**config.mk**
```make
export PLATFORM = asap7
export DESIGN_NAME = cmos_capture_ctrl
export DESIGN_NICKNAME = d
export VERILOG_FILES = /design/src/rtl/cmos_capture_ctrl.sv
export SDC_FILE = /design/constraint.sdc
export NUM_CORES = 1
export LEC_CHECK = 0
export ABC_AREA = 1
export BUFFER_PORTS_ARGS = -buffer_cell BUFx2_ASAP7_75t_R
export CAP_MARGIN = 20
export CORE_MARGIN = 0.5
export CORE_UTILIZATION = 50
export CORNER = BC
export DETAILED_ROUTE_END_ITERATION = 7
export PLACE_DENSITY = 0.72
export RECOVER_POWER = 100
export SETUP_SLACK_MARGIN = 5.0
export SLEW_MARGIN = 20
export SYNTH_ARGS = -nofsm -noshare
export SYNTH_HDL_FRONTEND = slang
export SYNTH_SLANG_ARGS = --single-unit
```
**constraint.sdc**
```tcl
# times in ps, capacitances in fF
create_clock -name cmos_pclk -period 310 [get_ports cmos_pclk]
set_input_delay 62 -clock cmos_pclk [delete_from_list [all_inputs] [get_ports cmos_pclk]]
set_output_delay 62 -clock cmos_pclk [all_outputs]
set_load 3 [all_outputs]
```
**src/rtl/cmos_capture_ctrl.sv**
```systemverilog
`default_nettype none
// ============================================================================
// Module      : cmos_capture_ctrl
// Description : Pixel-clock-side frame capture controller. Gates capture start,
//               discards sensor settle frames, aligns on vsync, packs byte
//               pairs into 16-bit pixels, gates FIFO writes and reports
//               per-frame status (counters, sticky overflow / size error).
// Revision    : 1.0 - initial release
// ============================================================================
module cmos_capture_ctrl #(
    parameter int SKIP_FRAMES = 10,
    parameter int H_PIXELS    = 640,
    parameter int V_LINES     = 480,
    parameter bit VS_POL      = 1'b1
) (
    input  logic        cmos_pclk,
    input  logic        rst,
    input  logic        capture_en,
    input  logic        clear_err,
    input  logic        cmos_href_delay,
    input  logic        cmos_vsync_delay,
    input  logic [7:0]  cmos_data_delay,
    input  logic        fifo_full,
    output logic [15:0] pixel_data,
    output logic        pixel_valid,
    output logic        frame_start,
    output logic        frame_done,
    output logic [11:0] x_cnt,
    output logic [11:0] y_cnt,
    output logic [15:0] frame_cnt,
    output logic        overflow,
    output logic        size_err,
    output logic        busy
);

    localparam bit          c_HAS_SKIP  = (SKIP_FRAMES > 0);
    localparam logic [15:0] c_SKIP_LAST = 16'(SKIP_FRAMES);
    localparam logic [11:0] c_H         = 12'(H_PIXELS);
    localparam logic [11:0] c_V         = 12'(V_LINES);
    localparam logic [11:0] c_CNT_MAX   = 12'hFFF;

    typedef enum logic [1:0] {
        S_IDLE    = 2'd0,
        S_SKIP    = 2'd1,
        S_VBLANK  = 2'd2,
        S_CAPTURE = 2'd3
    } state_t;

    state_t      r_state;
    state_t      w_state_nxt;
    logic        w_enter_cap;
    logic        w_frame_end;

    logic        r_href;
    logic        r_vsync;
    logic [15:0] r_skip_cnt;
    logic        r_phase;
    logic [7:0]  r_hi_byte;
    logic [15:0] r_pixel_data;
    logic        r_pixel_valid;
    logic        r_frame_start;
    logic        r_frame_done;
    logic [11:0] r_x_cnt;
    logic [11:0] r_y_cnt;
    logic [15:0] r_frame_cnt;
    logic        r_overflow;
    logic        r_size_err;

    logic        w_vs_act;
    logic        w_vs_act_q;
    logic        w_vs_end;
    logic        w_vs_begin;
    logic        w_href_fall;
    logic        w_in_cap;
    logic        w_pix_form;
    logic        w_line_has;
    logic        w_ovf_set;
    logic        w_serr_set;

    assign w_vs_act    = (cmos_vsync_delay == VS_POL);
    assign w_vs_act_q  = (r_vsync == VS_POL);
    assign w_vs_end    = w_vs_act_q & ~w_vs_act;
    assign w_vs_begin  = ~w_vs_act_q & w_vs_act;
    assign w_href_fall = r_href & ~cmos_href_delay;
    assign w_in_cap    = (r_state == S_CAPTURE);
    // A pixel is formed on the second byte of a pair while the line is active.
    assign w_pix_form  = w_in_cap & cmos_href_delay & r_phase;
    // x_cnt saturates non-zero, so this tells whether the line carried any byte.
    assign w_line_has  = (r_x_cnt != 12'd0) | r_phase;
    assign w_ovf_set   = w_pix_form & fifo_full;
    assign w_serr_set  = (w_in_cap & w_href_fall & ((r_x_cnt != c_H) | r_phase))
                       | (w_frame_end & (r_y_cnt != c_V));

    // Edge-detect copies of href/vsync; reset also loads the live inputs.
    always_ff @(posedge cmos_pclk) begin
        r_href  <= cmos_href_delay;
        r_vsync <= cmos_vsync_delay;
    end

    // FSM state register.
    always_ff @(posedge cmos_pclk) begin
        if (rst) r_state <= S_IDLE;
        else     r_state <= w_state_nxt;
    end

    // FSM next-state and frame boundary strobes.
    always_comb begin
        w_state_nxt = r_state;
        w_enter_cap = 1'b0;
        w_frame_end = 1'b0;
        case (r_state)
            S_IDLE: begin
                if (capture_en) w_state_nxt = c_HAS_SKIP ? S_SKIP : S_VBLANK;
            end
            S_SKIP: begin
                if (!capture_en) begin
                    w_state_nxt = S_IDLE;
                end else if (w_vs_end && (r_skip_cnt == c_SKIP_LAST)) begin
                    w_state_nxt = S_CAPTURE;
                    w_enter_cap = 1'b1;
                end
            end
            S_VBLANK: begin
                if (w_vs_end) begin
                    if (capture_en) begin
                        w_state_nxt = S_CAPTURE;
                        w_enter_cap = 1'b1;
                    end else begin
                        w_state_nxt = S_IDLE;
                    end
                end
            end
            S_CAPTURE: begin
                // capture_en is deliberately ignored here: the frame always finishes.
                if (w_vs_begin) begin
                    w_state_nxt = S_VBLANK;
                    w_frame_end = 1'b1;
                end
            end
            default: w_state_nxt = S_IDLE;
        endcase
    end

    // Settle-frame counter, restarted every time the FSM passes through IDLE.
    always_ff @(posedge cmos_pclk) begin
        if (rst || (r_state == S_IDLE)) r_skip_cnt <= 16'd0;
        else if ((r_state == S_SKIP) && w_vs_end) r_skip_cnt <= r_skip_cnt + 16'd1;
    end

    // Byte packing, FIFO write strobe, line/frame counters and frame pulses.
    always_ff @(posedge cmos_pclk) begin
        if (rst) begin
            r_phase       <= 1'b0;
            r_hi_byte     <= 8'd0;
            r_pixel_data  <= 16'd0;
            r_pixel_valid <= 1'b0;
            r_frame_start <= 1'b0;
            r_frame_done  <= 1'b0;
            r_x_cnt       <= 12'd0;
            r_y_cnt       <= 12'd0;
            r_frame_cnt   <= 16'd0;
        end else begin
            r_pixel_valid <= 1'b0;
            r_frame_start <= w_enter_cap;
            r_frame_done  <= w_frame_end;
            if (w_enter_cap) begin
                r_phase <= 1'b0;
                r_x_cnt <= 12'd0;
                r_y_cnt <= 12'd0;
            end else if (w_in_cap) begin
                if (w_href_fall) begin
                    // Any trailing odd byte is simply discarded here.
                    r_phase <= 1'b0;
                    r_x_cnt <= 12'd0;
                    if (w_line_has && (r_y_cnt != c_CNT_MAX)) r_y_cnt <= r_y_cnt + 12'd1;
                end else if (cmos_href_delay) begin
                    if (!r_phase) begin
                        r_hi_byte <= cmos_data_delay;
                        r_phase   <= 1'b1;
                    end else begin
                        r_phase <= 1'b0;
                        // Dropped pixels still count so line length checks stay exact.
                        if (r_x_cnt != c_CNT_MAX) r_x_cnt <= r_x_cnt + 12'd1;
                        if (!fifo_full) begin
                            r_pixel_valid <= 1'b1;
                            r_pixel_data  <= {r_hi_byte, cmos_data_delay};
                        end
                    end
                end
            end
            if (w_frame_end) r_frame_cnt <= r_frame_cnt + 16'd1;
        end
    end

    // Sticky error flags; a set event in the same cycle as clear_err wins.
    always_ff @(posedge cmos_pclk) begin
        if (rst) begin
            r_overflow <= 1'b0;
            r_size_err <= 1'b0;
        end else begin
            if (w_ovf_set)      r_overflow <= 1'b1;
            else if (clear_err) r_overflow <= 1'b0;
            if (w_serr_set)     r_size_err <= 1'b1;
            else if (clear_err) r_size_err <= 1'b0;
        end
    end

    assign pixel_data  = r_pixel_data;
    assign pixel_valid = r_pixel_valid;
    assign frame_start = r_frame_start;
    assign frame_done  = r_frame_done;
    assign x_cnt       = r_x_cnt;
    assign y_cnt       = r_y_cnt;
    assign frame_cnt   = r_frame_cnt;
    assign overflow    = r_overflow;
    assign size_err    = r_size_err;
    assign busy        = (r_state != S_IDLE);

endmodule
`default_nettype wire

```
==> metrics <==
total track usage=under 10%; CP Capture Type=flip-flop; worst r2r src=r_state[1]$_SDFFE_PP0P_; syn nets=634; Filler cells=just over 800; Die ar.=173 um^2; FP Rows=44; Layout Nets=709; status=finished clean; hold_sp=cmos_vsync_delay; largest net degree at the start of global routing=25; Root Driver=BUFx4; Synth Cell Area=73.8 um^2; clk buf depth=2; CP delay by family, top=simple AND/OR/NAND/NOR gates; CTS Buf Count=9; M3 wire len=624 um; commonest non-fill, non-tap cell in the layout=INVx1; setup tns final=0 ps; Peak VDD IR=3210 uV; wire length on M2=about 500 um; CTS tree=built; gate count after technology mapping=619; r2r setup slk=roughly 45 ps; Synth Warn #=1; worst-path fanout max=10; Max Freq=3770 MHz; hold path endpoint=r_vsync$_DFF_P_; critical path class=reg2reg; Startpoint Class=flip-flop; footprint of the multi-input gates=40.9 um^2; Power Density=10,200 mW/mm^2; Initial DRC Count=108; Remaining DRCs=0; Arr. time, crit path=302 ps; Antenna Nets Post-Route=0; Top Metal Used=M5; RSZ-0062 raised after global routing=no; sequential-to-total area share from yosys stat=35.5%; cell depth of the worst hold path=1; WL/cell=1.62 um; Final Hold Violating Endpoints=0; Die W=13.2 um; most frequent cells in the layout=INVx1 (113), DFFHQNx1 (90), NAND2x1 (84), BUFx2 (81), NOR2x1 (77); Final setup viols=0; Slew @ Worst Pin=99.2 ps; GRT overflow=0; critical path buffer and inverter count=2; Sink Count=90; share of layout cells above drive strength 1=a little over a quarter; CP Data Required Time=347 ps; Pleak=51.7 nW; routed vias/inst=approximately 6.4; Max stage delay on crit path=~56 ps; DR vias=5,043; Crit-path slowest cell=DFFHQNx1; worst min path class=in2reg; CP cell instances=NOR2x1, AND2x2, INVx1, NAND2x1, OAI21x1, INVx1, NAND2x1, AOI21x1; hpwl dp=979 um; Tcrit/Tclk final=between 80% and 90%; vias in the first global route=4,915; FF+latch count, synth=90; pins over their slew limit=0; global-route wire length before repair=2150 um; RD Place Congestion=0.537; # Max-Cap Violations=0; # diodes=0; R2R cell count=8; TritonRoute pass-1 iters=3; Sequential Area=26.2 um^2; H-tree depth=3; reg-to-reg endpoint=x_cnt[3]$_SDFFE_PP0P_; CTS clock-pin slew for the worst setup and hold paths=22 ps; final core occ=57.4%; io pins=77; buffers added on ports=76; Resize count post-CTS=0; Worst slew margin=69.0%; fin crit period=265 ps; M4 wire length=93 um; hold buffer count at cts=0; Total Wirelength=1270 um; Layout Area Growth over Synthesis=11.8%; initial core utilization=51.4%; core region area=144 um^2; Hold WS=13.6 ps; Clock Skew=around 3.7 ps; Avg Inst Size Synth=between 0.1 and 0.15 um^2; die span in y=13.2 um; setup bufs post-CTS=0; Synth cell types=27; Clk Latency, worst-skew pair=50 ps
## final cells by class
class / instances / area share (%)
Tap cell: 88 / 3.11
Clock buffer: 12 / 2.01
Inverter: 114 / 6.06
Sequential cell: 90 / 31.8
Multi-Input combinational cell: 399 / 49.5
Clock inverter: 4 / 0.442
Timing Repair Buffer: 80 / 7.07
## cells by family after synthesis
kind of cell | count (synthesis) | share of synthesized area [%]
buffers and inverters | 130 | 8.73
AOI/OAI and AO/OA | 145 | 21.7
DFF | 90 | 35.5
and+or+nand+nor | 244 | 31.9
xor gates and xnor gates | 10 | 2.17
## sequential cells by signal, summed over array words and instances, names as in the netlist
name         flops
frame_cnt       16
frame_done       1
frame_start      1
overflow         1
pixel_data      16
pixel_valid      1
r_hi_byte        8
r_href           1
r_phase          1
r_skip_cnt      16
r_state          2
r_vsync          1
size_err         1
x_cnt           12
y_cnt           12
## per-layer routing
layer	track usage (%)	up-vias
M2	21.5	2663
M7	0	-
M3	17.8	227
M1	-	2101
M5	3.59	0
M6	0	0
M4	2.60	52
## how the worst max path moves through the flow
| stage | depth (start not counted) | slack (ps) | endpoint | startpoint |
|---|---|---|---|---|
| 5_1_grt | 8 | 34 | x_cnt[3]$_SDFFE_PP0P_ | r_state[1]$_SDFFE_PP0P_ |
| 2_1_floorplan | 7 | 108 | x_cnt[5]$_SDFFE_PP0P_ | cmos_href_delay |
| 3_3_place_gp | 6 | 68 | x_cnt[1]$_SDFFE_PP0P_ | cmos_vsync_delay |
| 3_5_place_dp | 6 | 65 | y_cnt[8]$_SDFFE_PP0P_ | cmos_vsync_delay |
| 4_1_cts | 6 | 71 | y_cnt[8]$_SDFFE_PP0P_ | r_state[1]$_SDFFE_PP0P_ |
| 6_report | 8 | 45 | x_cnt[3]$_SDFFE_PP0P_ | r_state[1]$_SDFFE_PP0P_ |
## power breakdown
part / internal, mW / leakage, nW / switching (mW) / total, mW
Sequential: 0.441 / 14.8 / 0.00636 / 0.448
Clock: 0.147 / 1.69 / 0.164 / 0.311
Combinational: 0.0290 / 35.2 / 0.0553 / 0.0843
Total: 0.618 / 51.7 / 0.226 / 0.843
## metrics by stage
step           cells  setup slack (ps)  instance area, um^2  power (mW)
6_report         787              45.0                 82.5       0.843
5_1_grt          787              33.8                 82.5       0.864
4_1_cts          787              71.0                 83.0       0.850
3_5_place_dp     771              65.0                 81.0       0.554
3_3_place_gp     771              67.5                 81.0       0.552
2_1_floorplan    619               108                 73.8       0.539
## synth_stat cells
library cell / count / area [um^2]
INVx1: 108 / 4.72
DFFHQNx1: 90 / 26.2
NAND2x1: 82 / 7.17
NOR2x1: 75 / 6.56
OA21x2: 51 / 5.21
AOI21x1: 40 / 4.67
AND3x1: 24 / 2.10
AND2x2: 21 / 1.84
AO21x1: 21 / 1.84
OAI21x1: 20 / 2.33
NAND3x1: 14 / 2.25
BUFx2: 10 / 0.729
XOR2x2: 10 / 1.60
AOI211x1: 7 / 1.22
INVx2: 6 / 0.350
NOR3x1: 6 / 0.962
AND4x1: 5 / 0.510
NOR2x2: 5 / 0.729
BUFx3: 4 / 0.350
NAND2x2: 4 / 0.583
OA211x2: 4 / 0.467
OR4x1: 4 / 0.408
AOI22x1: 2 / 0.292
BUFx6f: 2 / 0.292
OR2x2: 2 / 0.175
AND2x4: 1 / 0.146
OR3x1: 1 / 0.0875
## worst register-to-register path, stage by stage (launching register included)
cell and delay [ps]:
DFFHQNx1 56, NOR2x1 41, AND2x2 26, INVx1 12
NAND2x1 21, OAI21x1 29, INVx1 42, NAND2x1 15
AOI21x1 11
(Power assumes the default switching activity.)
